`src/rtl/vx_commit_pkg.sv`:
```
// Shared commit-stage types: commit entry layout, arbitration encodings and a thread popcount.
package vx_commit_pkg;
  localparam int CE_NT        = 4;
  localparam int CE_NUM_WARPS = 4;
  localparam int CE_NW_W      = (CE_NUM_WARPS > 1) ? $clog2(CE_NUM_WARPS) : 1;
  localparam int CE_DATAW     = 64;
  localparam int PC_W         = $clog2(CE_NT + 1);

  localparam logic [7:0] ARB_RR   = 8'h52;  // "R"
  localparam logic [7:0] ARB_PRIO = 8'h50;  // "P"

  typedef struct packed {
    logic [CE_NW_W-1:0]  wid;
    logic [CE_NT-1:0]    tmask;
    logic                wb;
    logic                eop;
    logic [CE_DATAW-1:0] data;
  } commit_entry_t;

  function automatic logic [PC_W-1:0] popcount(input logic [CE_NT-1:0] m);
    logic [PC_W-1:0] c;
    c = '0;
    for (int i = 0; i < CE_NT; i++) c = c + PC_W'(m[i]);
    return c;
  endfunction
endpackage

```
`src/rtl/vx_commit_lane.sv`:
```
// One writeback lane: arbitrates NUM_EX execute channels into a BUF_DEPTH commit FIFO and pops the head.
module vx_commit_lane import vx_commit_pkg::*; #(
  parameter int         NUM_EX    = 4,
  parameter int         BUF_DEPTH = 2,
  parameter logic [7:0] ARB_MODE  = ARB_RR
) (
  input  logic                       clk,
  input  logic                       reset_n,
  input  logic          [NUM_EX-1:0] in_valid,
  output logic          [NUM_EX-1:0] in_ready,
  input  commit_entry_t [NUM_EX-1:0] in_entry,
  input  logic                       wb_ready,
  output logic                       wb_valid,
  output logic                       pop,
  output commit_entry_t              head
);
  localparam int EW = (NUM_EX > 1) ? $clog2(NUM_EX) : 1;
  localparam int PW = (BUF_DEPTH > 1) ? $clog2(BUF_DEPTH) : 1;
  localparam int CW = $clog2(BUF_DEPTH + 1);

  commit_entry_t [BUF_DEPTH-1:0] mem;
  logic [PW-1:0] rd_ptr, wr_ptr;
  logic [CW-1:0] count;
  logic [EW-1:0] rr_ptr, grant;
  logic          found, push, head_vld;
  int            idx;

  function automatic logic [PW-1:0] nxt(input logic [PW-1:0] p);
    return (int'(p) == BUF_DEPTH - 1) ? '0 : p + PW'(1);
  endfunction

  generate
    if (ARB_MODE == ARB_RR) begin : g_rr
      always_ff @(posedge clk or negedge reset_n) begin
        if (!reset_n)  rr_ptr <= '0;
        else if (push) rr_ptr <= (int'(grant) == NUM_EX - 1) ? '0 : grant + EW'(1);
      end
    end else begin : g_prio
      assign rr_ptr = '0;
    end
  endgenerate

  // search starts at the RR pointer; fixed priority pins the pointer at ex0
  always_comb begin
    found = 1'b0;
    grant = '0;
    idx   = 0;
    for (int i = 0; i < NUM_EX; i++) begin
      idx = int'(rr_ptr) + i;
      if (idx >= NUM_EX) idx = idx - NUM_EX;
      if (!found && in_valid[idx]) begin
        found = 1'b1;
        grant = EW'(idx);
      end
    end
  end

  // full blocks acceptance even when the head pops this cycle
  assign push = found && (count < CW'(BUF_DEPTH));

  always_comb begin
    in_ready = '0;
    if (push) in_ready[grant] = 1'b1;
  end

  assign head_vld = (count != '0);
  assign head     = mem[rd_ptr];
  assign wb_valid = head_vld && head.wb;
  assign pop      = head_vld && (!head.wb || wb_ready);

  always_ff @(posedge clk or negedge reset_n) begin
    if (!reset_n) begin
      mem    <= '0;
      rd_ptr <= '0;
      wr_ptr <= '0;
      count  <= '0;
    end else begin
      if (push) begin
        mem[wr_ptr] <= in_entry[grant];
        wr_ptr      <= nxt(wr_ptr);
      end
      if (pop) rd_ptr <= nxt(rd_ptr);
      if (push && !pop)      count <= count + CW'(1);
      else if (pop && !push) count <= count - CW'(1);
    end
  end
endmodule

```
`src/rtl/vx_commit_multi.sv`:
```
// Commit stage top: LANES commit lanes, registered commit pulses and a two-stage retired-thread counter.
module vx_commit_multi import vx_commit_pkg::*; #(
  parameter int         NUM_EX      = 4,
  parameter int         LANES       = 2,
  parameter int         NUM_THREADS = CE_NT,
  parameter int         NUM_WARPS   = CE_NUM_WARPS,
  parameter int         DATAW       = CE_DATAW,
  parameter int         BUF_DEPTH   = 2,
  parameter logic [7:0] ARB_MODE    = ARB_RR,
  parameter int         CTR_W       = 44,
  localparam int        NW_W        = (NUM_WARPS > 1) ? $clog2(NUM_WARPS) : 1,
  localparam int        NCH         = NUM_EX * LANES
) (
  input  logic                              clk,
  input  logic                              reset_n,
  input  logic [NCH-1:0]                    in_valid,
  output logic [NCH-1:0]                    in_ready,
  input  logic [NCH-1:0][NW_W-1:0]          in_wid,
  input  logic [NCH-1:0][NUM_THREADS-1:0]   in_tmask,
  input  logic [NCH-1:0]                    in_wb,
  input  logic [NCH-1:0]                    in_eop,
  input  logic [NCH-1:0][DATAW-1:0]         in_data,
  output logic [LANES-1:0]                  wb_valid,
  input  logic [LANES-1:0]                  wb_ready,
  output logic [LANES-1:0][NW_W-1:0]        wb_wid,
  output logic [LANES-1:0][NUM_THREADS-1:0] wb_tmask,
  output logic [LANES-1:0]                  wb_eop,
  output logic [LANES-1:0][DATAW-1:0]       wb_data,
  output logic [LANES-1:0]                  committed,
  output logic [LANES-1:0][NW_W-1:0]        committed_wid,
  output logic [CTR_W-1:0]                  instret
);
  localparam int SW = $clog2(NUM_THREADS + 1) + $clog2(LANES);

  logic [LANES-1:0]           pop;
  logic [LANES-1:0][PC_W-1:0] pc;
  logic [SW-1:0]              sum, sum_q;
  logic [1:0]                 vld_pipe;

  for (genvar l = 0; l < LANES; l++) begin : g_lane
    commit_entry_t [NUM_EX-1:0] ent;
    logic          [NUM_EX-1:0] vld, rdy;
    commit_entry_t              head;
    logic                       cmt_q;
    logic [NW_W-1:0]            cwid_q;

    for (genvar e = 0; e < NUM_EX; e++) begin : g_ch
      localparam int CH = e * LANES + l;
      assign vld[e]       = in_valid[CH];
      assign in_ready[CH] = rdy[e];
      assign ent[e]       = '{wid: in_wid[CH], tmask: in_tmask[CH], wb: in_wb[CH],
                              eop: in_eop[CH], data: in_data[CH]};
    end

    vx_commit_lane #(.NUM_EX(NUM_EX), .BUF_DEPTH(BUF_DEPTH), .ARB_MODE(ARB_MODE)) u_lane (
      .clk      (clk),
      .reset_n  (reset_n),
      .in_valid (vld),
      .in_ready (rdy),
      .in_entry (ent),
      .wb_ready (wb_ready[l]),
      .wb_valid (wb_valid[l]),
      .pop      (pop[l]),
      .head     (head)
    );

    assign wb_wid[l]   = head.wid;
    assign wb_tmask[l] = head.tmask;
    assign wb_eop[l]   = head.eop;
    assign wb_data[l]  = head.data;
    assign pc[l]       = pop[l] ? popcount(head.tmask) : '0;

    always_ff @(posedge clk or negedge reset_n) begin
      if (!reset_n) begin
        cmt_q  <= 1'b0;
        cwid_q <= '0;
      end else begin
        cmt_q <= pop[l] && head.eop;
        if (pop[l] && head.eop) cwid_q <= head.wid;
      end
    end
    assign committed[l]     = cmt_q;
    assign committed_wid[l] = cwid_q;
  end

  always_comb begin
    sum = '0;
    for (int l = 0; l < LANES; l++) sum = sum + SW'(pc[l]);
  end

  // stage 1 captures the cross-lane sum, stage 2 accumulates (wraps modulo 2^CTR_W)
  assign vld_pipe[0] = |pop;
  always_ff @(posedge clk or negedge reset_n) begin
    if (!reset_n) begin
      vld_pipe[1] <= 1'b0;
      sum_q       <= '0;
      instret     <= '0;
    end else begin
      vld_pipe[1] <= vld_pipe[0];
      sum_q       <= sum;
      if (vld_pipe[1]) instret <= instret + CTR_W'(sum_q);
    end
  end
endmodule

```
`config.mk`:
```
export PLATFORM = asap7
export DESIGN_NAME = vx_commit_multi
export DESIGN_NICKNAME = d
export VERILOG_FILES = /design/src/rtl/vx_commit_pkg.sv /design/src/rtl/vx_commit_lane.sv /design/src/rtl/vx_commit_multi.sv
export SDC_FILE = /design/constraint.sdc
export NUM_CORES = 1
export LEC_CHECK = 0
export BUFFER_PORTS_ARGS = -buffer_cell BUFx2_ASAP7_75t_R
export CAP_MARGIN = 20
export CORE_AREA = 1.5 1.5 28.9 29.1
export CORNER = BC
export CTS_CLUSTER_DIAMETER = 15
export DETAILED_ROUTE_END_ITERATION = 10
export DIE_AREA = 0 0 30.4 30.6
export GPL_TIMING_DRIVEN = 1
export HOLD_SLACK_MARGIN = 3.0
export PLACE_DENSITY = 0.78
export RECOVER_POWER = 25
export SETUP_SLACK_MARGIN = 2.0
export SLEW_MARGIN = 40
export SYNTH_ARGS = -nofsm -noshare
export SYNTH_HDL_FRONTEND = slang
export SYNTH_SLANG_ARGS = --single-unit
```
`constraint.sdc`:
```
# times in ps, capacitances in fF
create_clock -name clk -period 270 [get_ports clk]
set_input_delay 40.5 -clock clk [delete_from_list [all_inputs] [get_ports clk]]
set_output_delay 40.5 -clock clk [all_outputs]
set_load 1 [all_outputs]
```
[After elaboration in Yosys (flattened, before gate mapping)]
Index checks and enable logic that the tools add are counted.
Operators by class
  $add $sub $neg: 32
  multiply operators: 0
  divide/modulo/power cells: 0
  order comparisons: 28
  eq/ne operators: 2
  shift-type cells: 0
  multiplexer cells: 80
  bitwise operators: 0
  reduce and logical (&&, ||, !) cells: 41
Operator list (count)
  $mux W72: 8
  $bmux W72 S2: 2
  $bwmux W144: 2
  $lt A32 B4 Y1 const B: 8
  $mux W32: 8
  $ge A32 B4 Y1 const B: 6
  $sub A32 B4 Y32 const B: 6
  $demux W72 S1: 2
  $add A44 B4 Y44: 1
  $mux W1: 30
  $mux W2: 14
  $logic_and A1 B1 Y1: 22
  $bmux W1 S2: 8
  $add A2 B2 Y3 const B: 4
  $logic_not A1 Y1: 12
  $add A2 B1 Y2 const B: 4
  $lt A1 B2 Y1 const B: 4
  $mux W4: 2
  $reduce_bool A2 Y1: 4
  $sub A2 B3 Y4 const B: 2
  $add A2 B1 Y3: 2
  $add A2 B1 Y3 const B: 2
  $add A3 B1 Y3: 2
  $ge A2 B3 Y1 const B: 2
  13 further kinds: 26
Word-level totals
  flip-flop bits (word level): 355
  latch bits: 0
  memory bits (writable): 0
  memory bits (read-only): 0
  output and inout bits: 202
  word-level logic and storage cells: 218
  memories kept: 0

[Longest topological paths before layout]
Gate-level depths: netlist of the first run.
  depth after elaboration: 20
  depth in mapped cells: 9
  depth with buffers taken out: 8

[Hierarchy]
A second synthesis of the first run with hierarchy kept.
Unflattened totals
  cells, all modules: 2388
  area total of the unflattened synthesis: 370.274 um^2
By module, submodules not included
  vx_commit_lane (g_lane[0].u_lane): times used 1, cells each 1043, area each 162.538 um^2, seq. area each 56.862 um^2
  vx_commit_lane (g_lane[1].u_lane): times used 1, cells each 1041, area each 162.421 um^2, seq. area each 56.862 um^2
  vx_commit_multi: times used 1, cells each 304, area each 45.315 um^2, seq. area each 20.849 um^2

[Least setup slack after synthesis of the first run]
OpenSTA, ideal clock, no wires.
  path kind: reg2reg
  start: reg g_lane[0].u_lane.rd_ptr
  end: reg sum_q[2]
  library setup time: 14.6 ps
  arrival time: 247.3 ps
  required time: 255.4 ps
  path slack: 8.1 ps
  cell stages (with the launch flop): 10
  buffers on the path: 1
  period minus slack after synthesis: 261.9 ps
  cells stage by stage: DFFASRHQNx1 BUFx2 AND2x2 AO21x1 FAx1 XNOR2x2 OR2x2 OR3x1 FAx1 OR2x2
Between the ends
  longest elaborated chain between the ends: 7
Ends and longest elaborated chain
  start: declaration: RTL line vx_commit_lane.sv:22  | logic [PW-1:0] rd_ptr, wr_ptr;
  start signal: assignment: RTL line vx_commit_lane.sv:82  | if (pop) rd_ptr <= nxt(rd_ptr);
  $mux W72 (implied by the code) * (2 in a row): RTL line vx_commit_lane.sv:67  | assign head = mem[rd_ptr];
  $add A1 B1 Y2 or $logic_not A1 Y1 (tied branches): RTL line vx_commit_pkg.sv:23, vx_commit_lane.sv:69
  $add A2 B1 Y3 or $logic_or A1 B1 Y1 (tied branches): RTL line vx_commit_pkg.sv:23, vx_commit_lane.sv:69
  $add A3 B1 Y3 or $logic_and A1 B1 Y1 (tied branches): RTL line vx_commit_pkg.sv:23, vx_commit_lane.sv:69
  $mux W3 *: RTL line vx_commit_multi.sv:71  | assign pc[l] = pop[l] ? popcount(head.tmask) : '0;
  $add A3 B3 Y4 *: RTL line vx_commit_multi.sv:88  | for (int l = 0; l < LANES; l++) sum = sum + SW'(pc[l]);
  named net sum[2]: RTL line vx_commit_multi.sv:37  | logic [SW-1:0] sum, sum_q;
  end signal: assignment: RTL line vx_commit_multi.sv:100  | sum_q <= sum;
  end: declaration: RTL line vx_commit_multi.sv:37
Mark *: on every way through the listed nets, which the timed path passes. The rest lies on a longest branch. The select of a mux whose other input is x is not followed.
A chain may end at the register's enable or synchronous reset.

[Final worst setup path of the first run]
  start: reg g_lane[1].u_lane.rr_ptr[1]
  end: reg g_lane[1].u_lane.mem[83] in the netlist's numbering
Between the ends
  longest elaborated chain between the ends: 18
Ends and longest elaborated chain
  start: declaration: RTL line vx_commit_lane.sv:24  | logic [EW-1:0] rr_ptr, grant;
  start signal: assignment: RTL line vx_commit_lane.sv:36  | else if (push) rr_ptr <= (int'(grant) == NUM_EX - 1) ? '0 : grant + EW'(1);
  parallel branches: the longest is 18 deep, another holds $sub A32 B4 Y32
  end signal: indexed assignment: RTL line vx_commit_lane.sv:79  | mem[wr_ptr] <= in_entry[grant];
  end: declaration: RTL line vx_commit_lane.sv:21  | commit_entry_t [BUF_DEPTH-1:0] mem;
Several ways; the timed one is not identified. The select of a mux whose other input is x is not followed.

==> metrics.md, run 1 <==
| Metric | Value |
|---|---|
| Drt first pass iters | `8` |
| Final net count | `4432` |
| HP Class | `in -> reg` |
| Fill cells | `3863` |
| Final worst path period share | `1.076` |
| Clk_skew | `between 8 and 9 ps` |
| Crit Path Class | `reg -> reg` |
| Clock-pin transition on the worst setup and hold timing paths | `20 ps` |
| Die area | `930.2 um^2` |
| Area delta synth->final | `30.71%` |
| Crit start category | `flop` |
| CTS Root Cell | `BUFx8` |
| Via count | `32940` |
| Crit path cell chain | `AND2x2, AO21x1, AO221x2, BUFx3, BUFx12f, AND2x4, OR3x1, OA211x2` |
| IR drop worst, VDD | `0.01691 V` |
| Seq/Total Area, Yosys | `0.3707` |
| Final instance area | `474.6 um^2` |
| Fin cells | `4107` |
| CP Data Required Time | `333 ps` |
| Slowest Stage Delay on Critical Path | `54 ps` |
| Gpl congestion | `0.6133` |
| Xor-xnor portion of the synthesized cell area | `0.01904` |
| Iter 0 DRT Violations | `1140` |
| Syn Inst Count | `2603` |
| Commonest cells after routing, fill and taps aside | `BUFx2, AND2x2, AOI21x1, DFFASRHQNx1, TIEHIx1` |
| Clock latency on the worst-skew pair | `71 ps` |
| # H-tree levels | `1` |
| Placement Cell Area | `437.5 um^2` |
| Slew Viols, Final | `0` |
| TritonCTS clock tree | `built` |
| Primary FF master, synth | `DFFASRHQNx1` |
| Rows | `101` |
| Num CTS Buffers | `20` |
| Violated checks | `negative setup slack` |
| First-pass GRT wire length | `17.08 mm` |
| Distinct cell type count after synthesis | `36` |
| Cell Area, Synth | `about 360 um^2` |
| Setup ws final | `-20.50 ps` |
| Antenna-violating nets left | `0` |
| WL M2 | `3.648 mm` |
| Starting density of the core | `0.4863` |
| RSZ-0062 raised after global routing | `yes` |
| Post-Place Setup Slack | `approximately 2.5 ps` |
| Worst Setup End Kind | `flop` |
| Die Ht | `30.60 um` |
| M3 wire length | `5.678 mm` |
| Fraction of the mapped netlist area in simple logic gates | `0.2066` |
| Post-synthesis compound-gate area fraction | `0.3371` |
| Ys Warns | `1` |
| Top delay family on crit path | `compound AO/OA/AOI/OAI gates` |
| M4 wire length | `2.158 mm` |
| Yosys reg bits | `355` |
| Largest family of logic cells by synthesized area | `compound AO/OA/AOI/OAI gates` |
| Reg area | `roughly 130 um^2` |
| Share of post-route cells with drive strength above 1 | `0.5223` |
| Post-synthesis adder-cell area fraction | `0.002972` |
| # port buffers | `between 700 and 800` |
| Maxcap violations | `0` |
| Commonest non-fill, non-tap cell in the layout | `BUFx2` |
| Slew HR | `0.1853` |
| Achievable Freq | `3442 MHz` |
| Placeable Area | `746.6 um^2` |
| Vias per cell | `8.020` |
| Total gr overflow | `0` |
| Status | `finished, violations left` |
| Post-DP HPWL | `8.712 mm` |
| Pin count of the biggest net entering global routing | `145` |
| Share of flip-flops with an asynchronous set or reset | `1.000` |
| Crit-path slowest cell | `DFFASRHQNx1` |
| Leakage | `about 270 nW` |
| Vias in the first global route | `approximately 29000` |
| Period minus WS final | `290.5 ps` |
| Avg Cell Area, Syn | `0.1395 um^2` |
| Routed length per instance | `2.968 um` |
| Placed insts | `3841` |
| DR DRC count | `0` |
| Min Hold Slack | `about 4.6 ps` |
| Tot GR Track Use | `0.1445` |
| Worst path buffer plus inverter count | `2` |
| Multi-input logic area | `209.7 um^2` |
| Final wirelength | `roughly 12 mm` |
| Antenna Cells | `0` |
| Chip width | `30.40 um` |
| IO Pins | `790` |
| Pwr/cell area | `approximately 35000 nW/um^2` |
| Worst slew pin tran | `around 260 ps` |
| Clock Tree Buf Depth | `3` |
| Final setup fails | `48` |
| CP arrival | `353 ps` |
| Worst Path Max Fanout | `54` |
| Clock sink count | `355` |
| Final hold violations | `0` |
[path summary, 6_finish.rpt]
| kind | startpoint | end | slack (ps) | cells after the start |
|---|---|---|---|---|
| setup reg to reg | g_lane[1].u_lane.rr_ptr[1] | g_lane[1].u_lane.mem[83] | -20 | 8 |
| max in group asynchronous | reset_n | g_lane[1].u_lane.mem[23] | 142 | 3 |
| setup / recovery | g_lane[1].u_lane.rr_ptr[1] | g_lane[1].u_lane.mem[83] | -20 | 8 |
| hold / removal | in_data[381] | g_lane[1].u_lane.mem[133] | 5 | 3 |
| hold reg to reg | instret[38] | instret[38] | 43 | 1 |
| min in group asynchronous | reset_n | g_lane[0].u_lane.mem[20] | 24 | 3 |
[sequential cells by signal (all words and copies together), names as in the netlist]
signal	cells
g_lane.cwid_q	4
g_lane.u_lane.mem	288
g_lane.u_lane.wr_ptr	2
vld_pipe	1
g_lane.u_lane.count	4
g_lane.u_lane.rd_ptr	2
g_lane.cmt_q	2
sum_q	4
instret	44
g_lane.u_lane.rr_ptr	4
[cell usage after synthesis (5+ instances only)]
master | n | share of area
AOI21x1 | 360 | 0.12
DFFASRHQNx1 | 355 | 0.37
BUFx2 | 265 | 0.053
AO21x1 | 100 | 0.024
OAI21x1 | 6 | 0.0019
AO221x1 | 146 | 0.059
OA21x2 | 15 | 0.0042
INVx1 | 79 | 0.0095
OR2x2 | 18 | 0.0043
AND2x2 | 446 | 0.11
NAND2x1 | 157 | 0.038
NOR2x1 | 22 | 0.0053
AOI211x1 | 72 | 0.035
OR3x1 | 92 | 0.022
OR4x1 | 21 | 0.0059
OA211x2 | 292 | 0.094
OR5x1 | 5 | 0.0016
XNOR2x2 | 41 | 0.018
AND3x1 | 83 | 0.020
[cells by family after synthesis]
kind of cell / Yosys count
compound gates: 1001
xor+xnor: 43
fa+ha+maj: 6
buf+inv: 347
flops: 355
other cells: 1
simple gates: 850
[worst reg2reg max path, stage by stage, from the launching register on]
cell and delay (ps):
DFFASRHQNx1 54, AND2x2 23, AO21x1 19, AO221x2 38, BUFx3 24, BUFx12f 17, AND2x4 61, OR3x1 24
OA211x2 24
[final cells by class]
class / instances / area share
Clock buffer: 26 / 0.01481
Clock inverter: 10 / 0.001843
Inverter: 79 / 0.007527
Multi-Input combinational cell: 1900 / 0.4418
Sequential cell: 355 / 0.2836
Tap cell: 253 / 0.01555
Tie cell: 355 / 0.03272
Timing Repair Buffer: 1129 / 0.2022
[metal layers]
layer,global-route usage,vias up,part of all wire
M1,-,11490,-
M2,0.3127,17570,0.30
M3,0.2835,3292,0.47
M4,0.07121,575,0.18
M5,0.04544,8,0.057
M6,0,0,0.00057
M7,0,-,0
[stage by stage]
step	setup TNS [ps]	utilization	power (W)
floorplan	0	-	0.01186
global placement	0	0.5860	0.01387
detailed placement	0	0.5860	0.01393
CTS	-382.0	0.6199	0.01604
global route	-747.4	0.6356	0.01729
finish	-512.7	0.6356	0.01680
[timing repair]
action | CTS | global route
pin swaps | 19 | 39
setup buffers | 32 | 28
gates cloned | 12 | 19
hold buffers | 141 | 2
hold endpoints to repair | 149 | 2
setup endpoints to repair | 144 | 280
resized for setup | 72 | 155
[power by group]
group	switching, W	internal, W	leakage, nW	total (W)
logic	0.00544	0.00575	215	0.0112
clock network	0.000739	0.000752	7.60	0.00149
registers	0.000716	0.00341	42.5	0.00412
(Power assumes the default switching activity.)
==> run 2, diff against run 1 <==
--- a/config.mk
+++ b/config.mk
@@ -21,3 +21,4 @@
 export SYNTH_ARGS = -nofsm -noshare
 export SYNTH_HDL_FRONTEND = slang
 export SYNTH_SLANG_ARGS = --single-unit
+export TNS_END_PERCENT = 5
==> metrics.md, run 2 (synthesis results as in run 1) <==
| Metric | Value |
|---|---|
| Status | `finished, violations left` |
| Violated checks | `negative setup slack` |
| Final hold violations | `0 (unchanged)` |
| Num CTS Buffers | `20 (unchanged)` |
| Worst slew pin tran | `240.2 ps (-20.55 ps)` |
| Area delta synth->final | `27.91%` |
| Total gr overflow | `0 (unchanged)` |
| Clock-pin transition on the worst setup and hold timing paths | `21 ps (about the same)` |
| Achievable Freq | `3083 MHz (-10%)` |
| M2 usage in global routing | `0.3123 (-0.0003478)` |
| Top Registers | `g_lane.u_lane.mem x288, instret x44` |
| Placement Cell Area | `437.5 um^2 (unchanged)` |
| Worst path buffer plus inverter count | `3 (+1)` |
| Routed length per instance | `2.905 um (-2.1%)` |
| Chip width | `30.40 um (unchanged)` |
| Setup ws final | `-54.35 ps (-33.86 ps)` |
| CTS Root Cell | `BUFx8` |
| Placed insts | `3841 (unchanged)` |
| Worst Path Max Fanout | `67 (+24%)` |
| Slowest Stage Delay on Critical Path | `49 ps (-4 ps)` |
| Die area | `930.2 um^2 (unchanged)` |
| Slew Viols, Final | `0 (unchanged)` |
| Share of post-route cells with drive strength above 1 | `0.5137 (-0.008630)` |
| Maxcap violations | `0 (unchanged)` |
| Commonest non-fill, non-tap cell in the layout | `BUFx2` |
| Die Ht | `30.60 um (unchanged)` |
| RSZ-0062 raised after global routing | `yes` |
| M3 usage | `0.2786 (-0.004850)` |
| M4 Usage GRT | `0.06986 (-0.001351)` |
| Fin cells | `4053 (-1.3%)` |
| CP Data Required Time | `230 ps (-103 ps)` |
| Tot GR Track Use | `0.1429 (-0.001639)` |
| Clock sink count | `355 (unchanged)` |
| Post-DP HPWL | `8.712 mm (unchanged)` |
| DR DRC count | `0 (unchanged)` |
| Pin count of the biggest net entering global routing | `145 (unchanged)` |
| Final wirelength | `11.77 mm (-3.4%)` |
| Top delay family on crit path | `buffers and inverters` |
| CP arrival | `284 ps (-69 ps)` |
| Reg with most FFs | `g_lane.u_lane.mem` |
| Final setup fails | `181 (+280%)` |
| Max FFs per register | `288 (unchanged)` |
| Clock latency on the worst-skew pair | `71 ps (about the same)` |
| First-pass GRT wire length | `16.94 mm (-0.87%)` |
| Clk_skew | `8.182 ps (-0.2672 ps)` |
| GRT busiest layer | `M2` |
| Rows | `101 (unchanged)` |
| Period minus WS final | `324.4 ps (+33.86 ps)` |
| # H-tree levels | `1 (unchanged)` |
| Final instance area | `464.4 um^2 (-2.1%)` |
| Via count | `32350 (-1.8%)` |
| # port buffers | `789 (unchanged)` |
| Antenna Cells | `0 (unchanged)` |
| Vias in the first global route | `28440 (-0.73%)` |
| Starting density of the core | `0.4863 (unchanged)` |
| Vias per cell | `7.983 (-0.46%)` |
| Crit-path slowest cell | `DFFASRHQNx1` |
| Crit Path Class | `reg -> out` |
| Clock Tree Buf Depth | `3 (unchanged)` |
| Iter 0 DRT Violations | `1186 (+4.0%)` |
| HP Class | `in -> reg` |
| Crit path cell chain | `BUFx3, BUFx16f, AND2x2, AOI21x1, BUFx2` |
| IR drop worst, VDD | `0.01661 V (-1.8%)` |
| Slew HR | `0.2495 (+0.06423)` |
| Commonest cells after routing, fill and taps aside | `BUFx2, AND2x2, AOI21x1, DFFASRHQNx1, TIEHIx1` |
| Drt first pass iters | `5 (-3)` |
| IO Pins | `790 (unchanged)` |
| Final worst path period share | `1.201 (+0.1254)` |
| Leakage | `253.4 nW (-4.5%)` |
| Fill cells | `3955 (+2.4%)` |
| Crit start category | `flop` |
| Gpl congestion | `0.6133 (unchanged)` |
| Final net count | `4378 (-1.2%)` |
| Pwr/cell area | `35040 nW/um^2 (-1.0%)` |
| Placeable Area | `746.6 um^2 (unchanged)` |
| Worst Setup End Kind | `output pin` |
| Antenna-violating nets left | `0 (unchanged)` |
| TritonCTS clock tree | `built` |
-- run 2: cell count changes in the layout (fill, tap and decap cells not counted) --
cell / delta
BUFx6f: -10
BUFx4: -1
BUFx2: -13
BUFx3: -17
INVx1: +1
BUFx10: -1
AND2x2: +51
AND2x4: -51
AO21x1: +6
AO21x2: -6
BUFx12f: -9
INVx2: -1
BUFx8: -3
-- run 2: routing by layer --
layer | vias up | wire, um
M5 | 10 | 679
M7 | - | 0
M2 | 17340 | 3597
M4 | 536 | 2011
M1 | 11380 | -
M3 | 3089 | 5479
M6 | 0 | 6
-- run 2: layout make-up --
type / instances / area [um^2] / share of cell area
timing repair buffer: 1075 / 88.85 / 0.1913
sequential: 355 / 134.6 / 0.2898
inverter: 79 / 3.558 / 0.007660
tie: 355 / 15.53 / 0.03344
clock inverter: 10 / 0.8748 / 0.001884
tap: 253 / 7.377 / 0.01589
clock buffer: 26 / 7.028 / 0.01513
multi-input combinational: 1900 / 206.6 / 0.4449
-- run 2: what timing repair did --
| action | in CTS | in global routing |
|---|---|---|
| gates resized for setup | 65 | 67 |
| setup buffers | 21 | 11 |
| cloned | 7 | 7 |
| hold endpoints to repair | 149 | 2 |
| hold buffers | 128 | 2 |
| pin swaps | 27 | 28 |
| endpoints found under the setup margin | 144 | 247 |
-- run 2: worst paths after layout --
kind / from / endpoint / slack, ps / cells after the start
max: g_lane[0].u_lane.rd_ptr / wb_data[60] / -54 / 5
min: in_data[381] / g_lane[1].u_lane.mem[133] / 3 / 3
max reg2reg: g_lane[1].u_lane.rr_ptr[1] / g_lane[1].u_lane.mem[18] / -21 / 9
min reg2reg: instret[38] / instret[38] / 43 / 1
max in group asynchronous: reset_n / g_lane[1].u_lane.mem[24] / 143 / 3
min in group asynchronous: reset_n / g_lane[0].u_lane.mem[88] / 24 / 3
-- run 2: through the flow --
stage	setup TNS [ps]	hold WS (ps)	setup WS (ps)	utilization	power, W
3_5_place_dp	0	43.11	2.545	0.5860	0.01393
3_3_place_gp	0	42.62	5.245	0.5860	0.01387
6_report	-3094	3.437	-54.35	0.6220	0.01627
2_1_floorplan	0	23.60	8.132	-	0.01186
5_1_grt	-3911	3.101	-58.78	0.6220	0.01678
4_1_cts	-523.1	3.037	-21.36	0.6152	0.01589
-- run 2: worst reg2reg max path: cells and delay by family (launching register included) --
family | cells | stage delay, ps
DFF | 1 | 54
AOI/OAI and AO/OA | 3 | 80
and+or+nand+nor | 3 | 94
buffers and inverters | 3 | 56
-- run 2: report_power, final --
group	internal, W	leakage, nW	switching [W]
clock	0.000752	7.60	0.000735
combinational	0.00541	203	0.00527
sequential	0.00341	42.5	0.000699
